<file path="config.mk">
export PLATFORM = asap7
export DESIGN_NAME = wave_flow_ctrl
export DESIGN_NICKNAME = d
export VERILOG_FILES = /design/src/rtl/wave_pkg.sv /design/src/rtl/wave_packer.sv /design/src/rtl/wave_flow_ctrl.sv
export SDC_FILE = /design/constraint.sdc
export NUM_CORES = 1
export LEC_CHECK = 0
export BUFFER_PORTS_ARGS = -buffer_cell BUFx2_ASAP7_75t_R
export CAP_MARGIN = 20
export CORE_ASPECT_RATIO = 1.2
export CORE_MARGIN = 2
export CORE_UTILIZATION = 52
export CORNER = BC
export CTS_CLUSTER_SIZE = 8
export DETAILED_ROUTE_END_ITERATION = 6
export PLACE_DENSITY_LB_ADDON = 0.2
export SLEW_MARGIN = 25
export SYNTH_ARGS = -nofsm -noshare
export SYNTH_HDL_FRONTEND = slang
export SYNTH_SLANG_ARGS = --single-unit
</file>
<file path="constraint.sdc">
# times in ps, capacitances in fF
create_clock -name mclk -period 465 [get_ports mclk]
set_input_delay 93 -clock mclk [delete_from_list [all_inputs] [get_ports mclk]]
set_output_delay 93 -clock mclk [all_outputs]
set_load 1 [all_outputs]
</file>
<file path="src/rtl/wave_pkg.sv">
// Shared types and helpers for the WaveGen flash->SDRAM loader / SDRAM->DAC player.
// Latency: n/a (package only).
// Backpressure: n/a (package only).
// Contents: FSM state encoding, HIGH/LOW constants, default widths, pack ratio and width helpers.
package wave_pkg;

    typedef enum logic [2:0] {
        ST_IDLE  = 3'd0,
        ST_LOAD  = 3'd1,
        ST_PLAY  = 3'd2,
        ST_DRAIN = 3'd3,
        ST_DONE  = 3'd4
    } state_t;

    localparam logic HIGH = 1'b1;
    localparam logic LOW  = 1'b0;

    localparam int DEF_FLASH_AW  = 24;
    localparam int DEF_FLASH_DW  = 8;
    localparam int DEF_SDRAM_AW  = 24;
    localparam int DEF_SDRAM_DW  = 32;
    localparam int DEF_DAC_DW    = 20;
    localparam int DEF_SYNC_DIV  = 100;
    localparam int DEF_MAX_OUTST = 4;

    // Flash beats packed into one SDRAM word.
    function automatic int pack_ratio(input int sdram_dw, input int flash_dw);
        return sdram_dw / flash_dw;
    endfunction

    // Counter width able to hold 0..n-1, never narrower than one bit.
    function automatic int cnt_w(input int n);
        return (n <= 2) ? 1 : $clog2(n);
    endfunction

endpackage

</file>
<file path="src/rtl/wave_packer.sv">
// Packs flash bytes into SDRAM words: rising edge of flash_dv shifts a byte into the word LSBs.
// Latency: word_vld pulses one cycle after the edge that delivers the last byte of a word.
// Backpressure: none; the caller only requests flash reads while the SDRAM write side has room.
// Ports: mclk/rst clock and sync reset; en gates edge capture; clr restarts packing;
//        flash_dv/flash_data flash read side; byte_stb accepted-byte strobe; word_vld/word_dat packed word.
module wave_packer
    import wave_pkg::*;
#(
    parameter int FLASH_DW = DEF_FLASH_DW,
    parameter int SDRAM_DW = DEF_SDRAM_DW
) (
    input  logic                mclk,
    input  logic                rst,
    input  logic                en,
    input  logic                clr,
    input  logic                flash_dv,
    input  logic [FLASH_DW-1:0] flash_data,
    output logic                byte_stb,
    output logic                word_vld,
    output logic [SDRAM_DW-1:0] word_dat
);
    localparam int R  = pack_ratio(SDRAM_DW, FLASH_DW);
    localparam int CW = cnt_w(R);
    localparam logic [CW-1:0] LAST = CW'(R - 1);

    logic          dv_q;
    logic [CW-1:0] cnt;

    // flash_dv is a level; only its rising edge marks a new byte.
    assign byte_stb = en & flash_dv & ~dv_q;

    always_ff @(posedge mclk) begin
        if (rst) begin
            dv_q     <= LOW;
            cnt      <= '0;
            word_vld <= LOW;
            word_dat <= '0;
        end else begin
            dv_q     <= flash_dv;
            word_vld <= LOW;
            if (clr) begin
                cnt      <= '0;
                word_dat <= '0;
            end else if (byte_stb) begin
                // First byte of a word migrates up to the MSBs.
                word_dat <= (word_dat << FLASH_DW) | SDRAM_DW'(flash_data);
                if (cnt == LAST) begin
                    cnt      <= '0;
                    word_vld <= HIGH;
                end else begin
                    cnt <= cnt + 1'b1;
                end
            end
        end
    end

endmodule

</file>
<file path="src/rtl/wave_flow_ctrl.sv">
// Loads a waveform from flash into SDRAM, then plays it to the DAC one word per sync tick.
// Latency: flash/SDRAM strobes combinational from state; dac_dv/dac_data pass straight through.
// Backpressure: flash reads wait on flash_rstatus/sdram_wstatus; a blocked tick in PLAY counts an underrun.
// Ports: mclk/rst; start/stop/cfg_* control; busy/loaded/cfg_err/underrun_cnt status;
//        flash_* read port; sdram_w* write port; sdram_r* read port; dac_* sample stream.
module wave_flow_ctrl
    import wave_pkg::*;
#(
    parameter int FLASH_AW  = DEF_FLASH_AW,
    parameter int FLASH_DW  = DEF_FLASH_DW,
    parameter int SDRAM_AW  = DEF_SDRAM_AW,
    parameter int SDRAM_DW  = DEF_SDRAM_DW,
    parameter int DAC_DW    = DEF_DAC_DW,
    parameter int SYNC_DIV  = DEF_SYNC_DIV,
    parameter int MAX_OUTST = DEF_MAX_OUTST
) (
    input  logic                mclk,
    input  logic                rst,
    input  logic                start,
    input  logic                stop,
    input  logic                cfg_reload,
    input  logic                cfg_loop,
    input  logic [SDRAM_AW-1:0] cfg_len,
    output logic                busy,
    output logic                loaded,
    output logic                cfg_err,
    output logic [15:0]         underrun_cnt,
    output logic                flash_rd,
    output logic [FLASH_AW-1:0] flash_addr,
    input  logic                flash_rstatus,
    input  logic [FLASH_DW-1:0] flash_data,
    input  logic                flash_dv,
    output logic                sdram_wren,
    output logic [SDRAM_AW-1:0] sdram_waddr,
    output logic [SDRAM_DW-1:0] sdram_wdata,
    input  logic                sdram_wstatus,
    output logic                sdram_rd,
    output logic [SDRAM_AW-1:0] sdram_raddr,
    input  logic [SDRAM_DW-1:0] sdram_rdata,
    input  logic                sdram_rdv,
    input  logic                sdram_rstatus,
    output logic                dac_start,
    output logic                dac_en,
    output logic                dac_dv,
    output logic [DAC_DW-1:0]   dac_data,
    input  logic                dac_waitrequest
);
    localparam int SW = cnt_w(SYNC_DIV);
    localparam int OW = cnt_w(MAX_OUTST + 1);

    state_t              state;
    logic                stopped;
    logic [SDRAM_AW-1:0] len_q;
    logic [SDRAM_AW-1:0] widx;
    logic [SDRAM_AW-1:0] raddr;
    logic [FLASH_AW-1:0] faddr;
    logic [SW-1:0]       sync_cnt;
    logic [OW-1:0]       outst;
    logic [15:0]         urun;
    logic                loaded_q;
    logic                cfg_err_q;

    logic                byte_stb;
    logic                word_vld;
    logic [SDRAM_DW-1:0] word_dat;
    logic                in_load, in_play, playing, idle_like;
    logic                last_wr, rd_last, pk_clr;

    assign in_load   = (state == ST_LOAD);
    assign in_play   = (state == ST_PLAY);
    assign playing   = in_play | (state == ST_DRAIN);
    assign idle_like = (state == ST_IDLE) | (state == ST_DONE);

    assign last_wr = sdram_wren & (widx == len_q - 1'b1);
    assign rd_last = (raddr == len_q - 1'b1);
    // Packer restarts on every accepted start that goes to LOAD and after the final word.
    assign pk_clr  = (idle_like & start & ~stop & (cfg_len != '0) & (cfg_reload | ~loaded_q)) | last_wr;

    wave_packer #(
        .FLASH_DW (FLASH_DW),
        .SDRAM_DW (SDRAM_DW)
    ) u_packer (
        .mclk       (mclk),
        .rst        (rst),
        .en         (in_load),
        .clr        (pk_clr),
        .flash_dv   (flash_dv),
        .flash_data (flash_data),
        .byte_stb   (byte_stb),
        .word_vld   (word_vld),
        .word_dat   (word_dat)
    );

    assign busy         = ~idle_like;
    assign loaded       = loaded_q;
    assign cfg_err      = cfg_err_q;
    assign underrun_cnt = urun;
    assign flash_rd     = in_load & flash_rstatus & sdram_wstatus;
    assign flash_addr   = faddr;
    // A word completing just after a stop is dropped rather than written.
    assign sdram_wren   = word_vld & in_load;
    assign sdram_waddr  = widx;
    assign sdram_wdata  = word_dat;
    assign dac_start    = playing & (sync_cnt == '0);
    assign dac_en       = playing;
    assign sdram_rd     = in_play & dac_start & sdram_rstatus & ~dac_waitrequest &
                          (outst < OW'(MAX_OUTST));
    assign sdram_raddr  = raddr;
    assign dac_dv       = sdram_rdv;
    assign dac_data     = sdram_rdata[DAC_DW-1:0];

    generate
        if (DAC_DW < SDRAM_DW) begin : g_rdata_hi
            logic unused_rdata_hi;
            assign unused_rdata_hi = ^sdram_rdata[SDRAM_DW-1:DAC_DW];
        end
    endgenerate

    always_ff @(posedge mclk) begin
        if (rst) begin
            state     <= ST_IDLE;
            stopped   <= LOW;
            len_q     <= '0;
            widx      <= '0;
            raddr     <= '0;
            faddr     <= '0;
            sync_cnt  <= '0;
            outst     <= '0;
            urun      <= '0;
            loaded_q  <= LOW;
            cfg_err_q <= LOW;
        end else begin
            if (playing)
                sync_cnt <= (sync_cnt == SW'(SYNC_DIV - 1)) ? '0 : sync_cnt + 1'b1;
            else
                sync_cnt <= '0;

            if (sdram_rd & ~sdram_rdv)
                outst <= outst + 1'b1;
            else if (~sdram_rd & sdram_rdv & (outst != '0))
                outst <= outst - 1'b1;

            if (in_play & dac_start & ~sdram_rd & (urun != 16'hFFFF))
                urun <= urun + 1'b1;

            if (byte_stb)
                faddr <= faddr + 1'b1;
            if (sdram_wren)
                widx <= widx + 1'b1;
            if (sdram_rd)
                raddr <= rd_last ? '0 : raddr + 1'b1;

            // State assignments below take precedence over the counter updates above.
            case (state)
                ST_IDLE, ST_DONE: begin
                    if (start & ~stop) begin
                        if (cfg_len == '0) begin
                            cfg_err_q <= HIGH;
                        end else begin
                            cfg_err_q <= LOW;
                            len_q     <= cfg_len;
                            stopped   <= LOW;
                            if (cfg_reload | ~loaded_q) begin
                                state    <= ST_LOAD;
                                loaded_q <= LOW;
                                widx     <= '0;
                                faddr    <= '0;
                            end else begin
                                state <= ST_PLAY;
                                raddr <= '0;
                            end
                        end
                    end
                end
                ST_LOAD: begin
                    if (stop) begin
                        state   <= ST_DRAIN;
                        stopped <= HIGH;
                    end else if (last_wr) begin
                        state    <= ST_PLAY;
                        loaded_q <= HIGH;
                        faddr    <= '0;
                        widx     <= '0;
                        raddr    <= '0;
                    end
                end
                ST_PLAY: begin
                    if (stop) begin
                        state   <= ST_DRAIN;
                        stopped <= HIGH;
                    end else if (sdram_rd & rd_last & ~cfg_loop) begin
                        state <= ST_DRAIN;
                    end
                end
                ST_DRAIN: begin
                    if (outst == '0)
                        state <= stopped ? ST_IDLE : ST_DONE;
                end
                default: state <= ST_IDLE;
            endcase
        end
    end

endmodule
</file>
==> summary.txt, run 1 <==
Outcome
  • Status: finished, final reports clean

Clocking
  • Total CTS buffers: 17
  • CTS clk-pin slew, worst paths: approximately 14 ps
  • Clock root buffer: BUFx4
  • H-tree depth: 4
  • Hold buffer count at CTS: 0
  • TritonCTS clock tree: done
  • Postcts setup bufs: 0
  • Clock Sinks: roughly 160
  • Later-pin clock latency in the skew report: between 60 and 70 ps
  • Max Root-Sink Buffers: 2
  • Resize count post-CTS: 0

Timing
  • Final Skew: approximately 6.2 ps
  • Total negative slack: 0 ps
  • Final setup violation count: 0
  • Slew Viols, Final: 0
  • RSZ-0062 raised after global routing: no
  • F_max: around 2.4 GHz
  • Fin Hold WS: just under 40 ps
  • Fin. Hold Viols: 0
  • Final worst-path cycle share: 0.907
  • Slew @ Worst Pin: between 150 and 200 ps
  • Minimum clock period: 422 ps
  • Worst rel slew slack: 0.379

Synthesis
  • Count of cell types in the netlist: 34
  • Post-Syn Area per Cell: between 0.1 and 0.15 um2
  • Number of synthesized register bits: 164
  • Main synth FF type: DFFHQNx1
  • Sequential-to-total area share from yosys stat: 0.343
  • Async S/R FF share, synth: 0
  • Area of the mapped netlist: 139 um2
  • Syn nets: roughly 1200
  • Ys Warns: 1
  • Post-synthesis cell count: 1136

Pwr
  • Leakage: roughly 100 nW
  • Seq pwr share: 0.340
  • Clk pwr share: 0.262
  • Net Switching: between 0.0006 and 0.0007 W
  • Internal power: about 0.0013 W
  • Gate power share: 0.398
  • Peak VDD IR: 4030 uV
  • Cell area power density: 12800 nW/um2
  • Overall power: between 0.0015 and 0.002 W
  • Sw frac: 0.340

Global routing
  • Global-route wire length before repair: a little under 5000 um
  • Vias in the first global route: just over 9000
  • GRT Total Usage: 0.0891
  • Total grt overflow: 0
  • Largest net degree at the start of global routing: between 50 and 60

Setup path
  • CP Buf/Inv Count: 0
  • CP Max Fanout: 48
  • Reg2Reg Depth: 9
  • Cell mode on critical path: AND2x2
  • Reg2Reg Capture Point: sdram_waddr[22]
  • Element type at the critical path end: flip-flop
  • CP startpoint: len_q[0]
  • WP data arrival: about 480 ps
  • Crit path cell chain: AND3x1 -> AND4x1 -> AND2x2 -> XNOR2x2 -> AO221x1 -> AO21x1 -> OR5x1 -> OA21x2 -> AND2x2
  • Worst path max stage delay: 63 ps
  • CP Data Required Time: 525 ps
  • Critical path depth: 9
  • CP delay by family, top: simple AND/OR/NAND/NOR gates
  • R2r setup slk: roughly 43 ps
  • Reg-to-reg startpoint: len_q[0]
  • Worst Setup EP: sdram_waddr[22]
  • Setup CP Type: flip-flop to flip-flop
  • Crit-path slowest cell: DFFHQNx1
  • Crit path launch type: flip-flop

Route
  • Residual DRC: 0
  • Initial detailed-routing violation count: between 200 and 300
  • Final wirelength: between 3000 and 4000 um
  • Vias: a little over 10000
  • DRT antenna net count: 0
  • Vias per inst: between 7 and 8
  • First-pass detailed-route iteration total: 4
  • Drt wl/cell: approximately 2.3 um

Floorplanning
  • Core footprint: 261 um2
  • # IOs: roughly 230
  • Die height: around 22 um
  • Rows: 65
  • Die width: 18.9 um
  • Starting Density: 0.535
  • Area of the die: 415 um2

Placement
  • DP HPWL: around 2500 um
  • IO Port Bufs: between 150 and 200
  • Dpl cell area: between 100 and 150 um2
  • Gpl congestion: roughly 0.6

Final layout
  • Multi-input logic area: between 70 and 80 um2
  • Fillers: between 1000 and 1500
  • Post-route cell area: roughly 160 um2
  • Nets@finish: 1317
  • Most frequent cells in the layout: BUFx2 (172), DFFHQNx1 (164), INVx1 (150)
  • Area grow syn2layout: 11.8%
  • Register area: ~48 um2
  • Antenna diodes: 0
  • Final core occ: 0.598
  • Ratio of cells with drive above 1 in the final layout: 0.370
  • Most common cell after layout, fill and taps aside: BUFx2

Run
  • Max-cap violations: 0

Min path
  • Min-delay worst type: flip-flop to flip-flop
## worst reg2reg max path: cells and delay by family (launching register included)
| family | cells | stage delay [ps] |
|---|---|---|
| flops | 1 | 63 |
| simple gates | 5 | 235 |
| compound gates | 3 | 93 |
| xor+xnor | 1 | 27 |
## metrics by stage
| step | instances | worst slack (ps) |
|---|---|---|
| after global placement | 1351 | 34.7 |
| after detailed placement | 1351 | 33.6 |
| final | 1383 | 43.0 |
| after global routing | 1383 | 36.3 |
| after CTS | 1383 | 55.0 |
| after floorplan | 1136 | 61.8 |
## registers in the layout, summed over array words and instances, names as in the netlist
name / count
sdram_waddr: 24
u_packer.word_vld: 1
loaded: 1
len_q: 24
underrun_cnt: 16
u_packer.cnt: 2
cfg_err: 1
outst: 3
u_packer.dv_q: 1
u_packer.word_dat: 32
stopped: 1
state: 3
flash_addr: 24
sdram_raddr: 24
sync_cnt: 7
## cell type report
type	instances	area share
clock inverters	12	0.0137
inverters	152	0.0429
well taps	130	0.0243
flip-flops and latches	164	0.307
repair buffers	180	0.0850
clock buffers	20	0.0274
multi-input cells	725	0.500
## logic make-up after synthesis
group | after synthesis | share of synthesized area
AO/OA/AOI/OAI | 171 | 0.142
XOR/XNOR | 94 | 0.108
AND/OR/NAND/NOR | 459 | 0.307
buffers and inverters | 247 | 0.0976
flip-flops | 164 | 0.343
adder cells (fa/ha/maj) | 1 | 0.00147
## power groups by stage
stage / clock network (W) / registers, W / logic (W)
after global placement: 0 / 0.000694 / 0.000781
after global routing: 0.000542 / 0.000679 / 0.000822
final: 0.000521 / 0.000676 / 0.000790
after detailed placement: 0 / 0.000694 / 0.000785
after CTS: 0.000526 / 0.000676 / 0.000788
after floorplan: 0 / 0.000661 / 0.000732
## cells in the mapped netlist (11+ instances only)
| library cell | n | area, um2 |
|---|---|---|
| AND2x2 | 49 | 4.29 |
| OA211x2 | 68 | 7.93 |
| XOR2x2 | 19 | 3.05 |
| NAND2x1 | 110 | 9.62 |
| AOI21x1 | 11 | 1.28 |
| XNOR2x2 | 74 | 11.9 |
| AND3x1 | 94 | 8.22 |
| OA21x2 | 13 | 1.33 |
| NOR2x1 | 24 | 2.10 |
| OAI21x1 | 26 | 3.03 |
| DFFHQNx1 | 164 | 47.8 |
| OR3x1 | 55 | 4.81 |
| BUFx2 | 95 | 6.93 |
| OR4x1 | 26 | 2.65 |
| OR5x1 | 27 | 3.15 |
| INVx1 | 150 | 6.56 |
| AND4x1 | 31 | 3.16 |
| OR2x2 | 23 | 2.01 |
| AND5x1 | 12 | 1.40 |
| AO21x1 | 34 | 2.97 |
## metal layers
| metal | vias to the layer above | track usage | wire (um) |
|---|---|---|---|
| M1 | 4031 | - | - |
| M2 | 5441 | 0.202 | 1260 |
| M3 | 563 | 0.168 | 1450 |
| M4 | 148 | 0.0361 | 297 |
| M5 | 6 | 0.0306 | 139 |
| M6 | 2 | 0 | 0 |
| M7 | - | 0 | 0 |
## worst min path at each step
stage,from,to,slack [ps],cells after the start
after floorplan,stopped,stopped,37,1
after global placement,stopped,stopped,39,1
after detailed placement,stopped,stopped,39,1
after CTS,stopped,stopped,39,1
after global routing,flash_dv,u_packer.dv_q,39,2
final,stopped,stopped,39,1
Power figures use the tool's default switching activity.
==> inputs of run 2 (changes only) <==
BUFFER_PORTS_ARGS = default   (was -buffer_cell BUFx2_ASAP7_75t_R)
CORE_MARGIN = default   (was 2)
DONT_BUFFER_PORTS = 1   (was default)
==> run 2 against run 1 <==
Setup slack better by 16 ps. Sequential power barely moved. Clock skew shrank 1.8 ps. Die area down 19%. Worst hold slack got worse by 17 ps. Non-clock buffer count down 172. Utilization is 5.8 points lower. Critical endpoint is now flash_addr[21]. Largest cell class unchanged.
==> summary.txt, run 2 (synthesized netlist as in run 1, its figures left out) <==
Timing
  • Fin Hold WS: 21.8 ps (-17.5 ps)
  • Final setup violation count: 0 (unchanged)
  • Fin. Hold Viols: 0 (unchanged)
  • Slew @ Worst Pin: 140 ps (-58.9 ps)
  • F_max: 2.46 GHz (+3.9%)
  • RSZ-0062 raised after global routing: no
  • Final worst-path cycle share: 0.874 (-0.0338)
  • Minimum clock period: 406 ps (-15.7 ps)
  • Final Skew: 4.43 ps (-1.77 ps)
  • Total negative slack: 0 ps (unchanged)
  • Worst rel slew slack: 0.563 (+0.184)
  • Slew Viols, Final: 0 (unchanged)

Placement
  • IO Port Bufs: 0 (-100%)
  • Gpl congestion: 0.584 (-0.34%)
  • DP HPWL: 2240 um (-9.7%)

Route
  • Drt wl/cell: 2.41 um (+6.0%)
  • Initial detailed-routing violation count: 176 (-30%)
  • DRT antenna net count: 0 (unchanged)
  • First-pass detailed-route iteration total: 4 (unchanged)
  • Routed length on M2: 1110 um (-12%)
  • WL M3: 1380 um (-4.4%)
  • Vias per inst: 7.84 (+6.4%)
  • Final wirelength: 2920 um (-7.1%)
  • Vias: 9506 (-6.7%)
  • Residual DRC: 0 (unchanged)
  • WL M4: 282 um (-5.1%)

Final layout
  • Most flop-heavy register: u_packer.word_dat
  • Nets@finish: 1145 (-13%)
  • Most common cell after layout, fill and taps aside: DFFHQNx1
  • Antenna diodes: 0 (unchanged)
  • Most frequent cells in the layout: DFFHQNx1 (164), INVx1 (150), NAND2x1 (110)
  • Area grow syn2layout: 2.95%
  • Max reg flops: 32 (unchanged)
  • Ratio of cells with drive above 1 in the final layout: 0.269 (-0.101)

Run
  • Max-cap violations: 0 (unchanged)

Clocking
  • Max Root-Sink Buffers: 2 (unchanged)
  • TritonCTS clock tree: done
  • H-tree depth: 4 (unchanged)
  • Clock root buffer: BUFx4
  • Postcts setup bufs: 0 (unchanged)
  • Resize count post-CTS: 0 (unchanged)
  • Later-pin clock latency in the skew report: 65 ps (about the same)
  • Total CTS buffers: 17 (unchanged)
  • Clock Sinks: 164 (unchanged)
  • Hold buffer count at CTS: 0 (unchanged)
  • CTS clk-pin slew, worst paths: 14 ps (about the same)

Setup path
  • CP Max Fanout: 48 (unchanged)
  • Cell mode on critical path: AND2x2
  • Crit-path slowest cell: DFFHQNx1
  • Crit path launch type: flip-flop
  • CP delay by family, top: simple AND/OR/NAND/NOR gates
  • CP Data Required Time: 525 ps (about the same)
  • Crit path cell chain: AND3x1 -> AND4x1 -> AND2x2 -> XNOR2x2 -> AO221x1 -> AO21x1 -> OR5x1 -> OA21x2 -> AND2x2
  • Reg-to-reg startpoint: len_q[1]
  • R2r setup slk: 59 ps (+16 ps)
  • Setup CP Type: flip-flop to flip-flop
  • Element type at the critical path end: flip-flop
  • WP data arrival: 466 ps (-16 ps)
  • Reg2Reg Capture Point: flash_addr[21]
  • Reg2Reg Depth: 9 (unchanged)
  • CP Buf/Inv Count: 0 (unchanged)
  • Worst path max stage delay: 61 ps (-3 ps)

Global routing
  • Vias in the first global route: 8584 (-6.4%)
  • GRT Total Usage: 0.104 (+0.0148)
  • Global-route wire length before repair: 4440 um (-7.9%)
  • Largest net degree at the start of global routing: 49 (-13%)
  • Total grt overflow: 0 (unchanged)

Pwr
  • Leakage: 93.4 nW (-9.9%)
  • Peak VDD IR: 3720 uV (-7.6%)
  • Cell area power density: 13800 nW/um2 (+8.0%)

Min path
  • Hold Path Origin: rst
  • WHS Path Cells: 1 (unchanged)
  • Hold path endpoint: underrun_cnt[15]
  • Min-delay worst type: primary input to flip-flop

Floorplanning
  • Rows: 66 (+1.5%)
  • Die width: 16.9 um (-11%)
  • Area of the die: 338 um2 (-19%)
  • Starting Density: 0.525 (-0.0100)
  • Core footprint: 266 um2 (+1.9%)
  • # IOs: 225 (unchanged)
  • Die height: 19.9 um (-9.1%)

Outcome
  • Status: finished, final reports clean
[run 2: cell type report]
class | count | area [um2]
fillers | 1414 | 122
clock inverters | 8 | 1.50
repair buffers | 8 | 0.700
flip-flops and latches | 164 | 47.8
clock buffers | 23 | 4.99
multi-input cells | 725 | 77.9
inverters | 152 | 6.68
well taps | 132 | 3.85
[run 2: routing by layer]
| metal | GRT usage | share of wire | vias up |
|---|---|---|---|
| M7 | 0 | 0 | - |
| M6 | 0.00133 | 0.00068 | 0 |
| M5 | 0.0329 | 0.048 | 16 |
| M4 | 0.0423 | 0.097 | 149 |
| M3 | 0.205 | 0.47 | 507 |
| M2 | 0.228 | 0.38 | 5148 |
| M1 | - | - | 3686 |
[run 2: power by group]
part,internal [W],switching (W),leakage [nW]
combinational,0.000388,0.000363,60.9
sequential,0.000614,0.0000650,27.0
clock,0.000317,0.000231,5.52
total,0.00132,0.000659,93.4
[run 2: worst max-delay path by stage]
| stage | startpoint | endpoint | slack [ps] | cells after the start |
|---|---|---|---|---|
| 6_report | len_q[1] | flash_addr[21] | 59 | 9 |
| 3_5_place_dp | flash_dv | flash_addr[23] | 45 | 9 |
| 2_1_floorplan | flash_dv | flash_addr[23] | 62 | 9 |
| 3_3_place_gp | flash_dv | flash_addr[23] | 47 | 9 |
| 4_1_cts | len_q[1] | flash_addr[21] | 64 | 9 |
| 5_1_grt | len_q[1] | flash_addr[21] | 48 | 9 |
[run 2: per-stage QoR]
step	area (um2)	utilization	setup WS [ps]	power, W	std cells
after floorplan	139	-	61.8	0.00139	1136
after global placement	137	0.516	46.6	0.00144	1181
after detailed placement	137	0.516	44.8	0.00144	1181
after CTS	143	0.540	63.7	0.00198	1212
after global routing	143	0.540	47.8	0.00203	1212
final	143	0.540	58.7	0.00198	1212
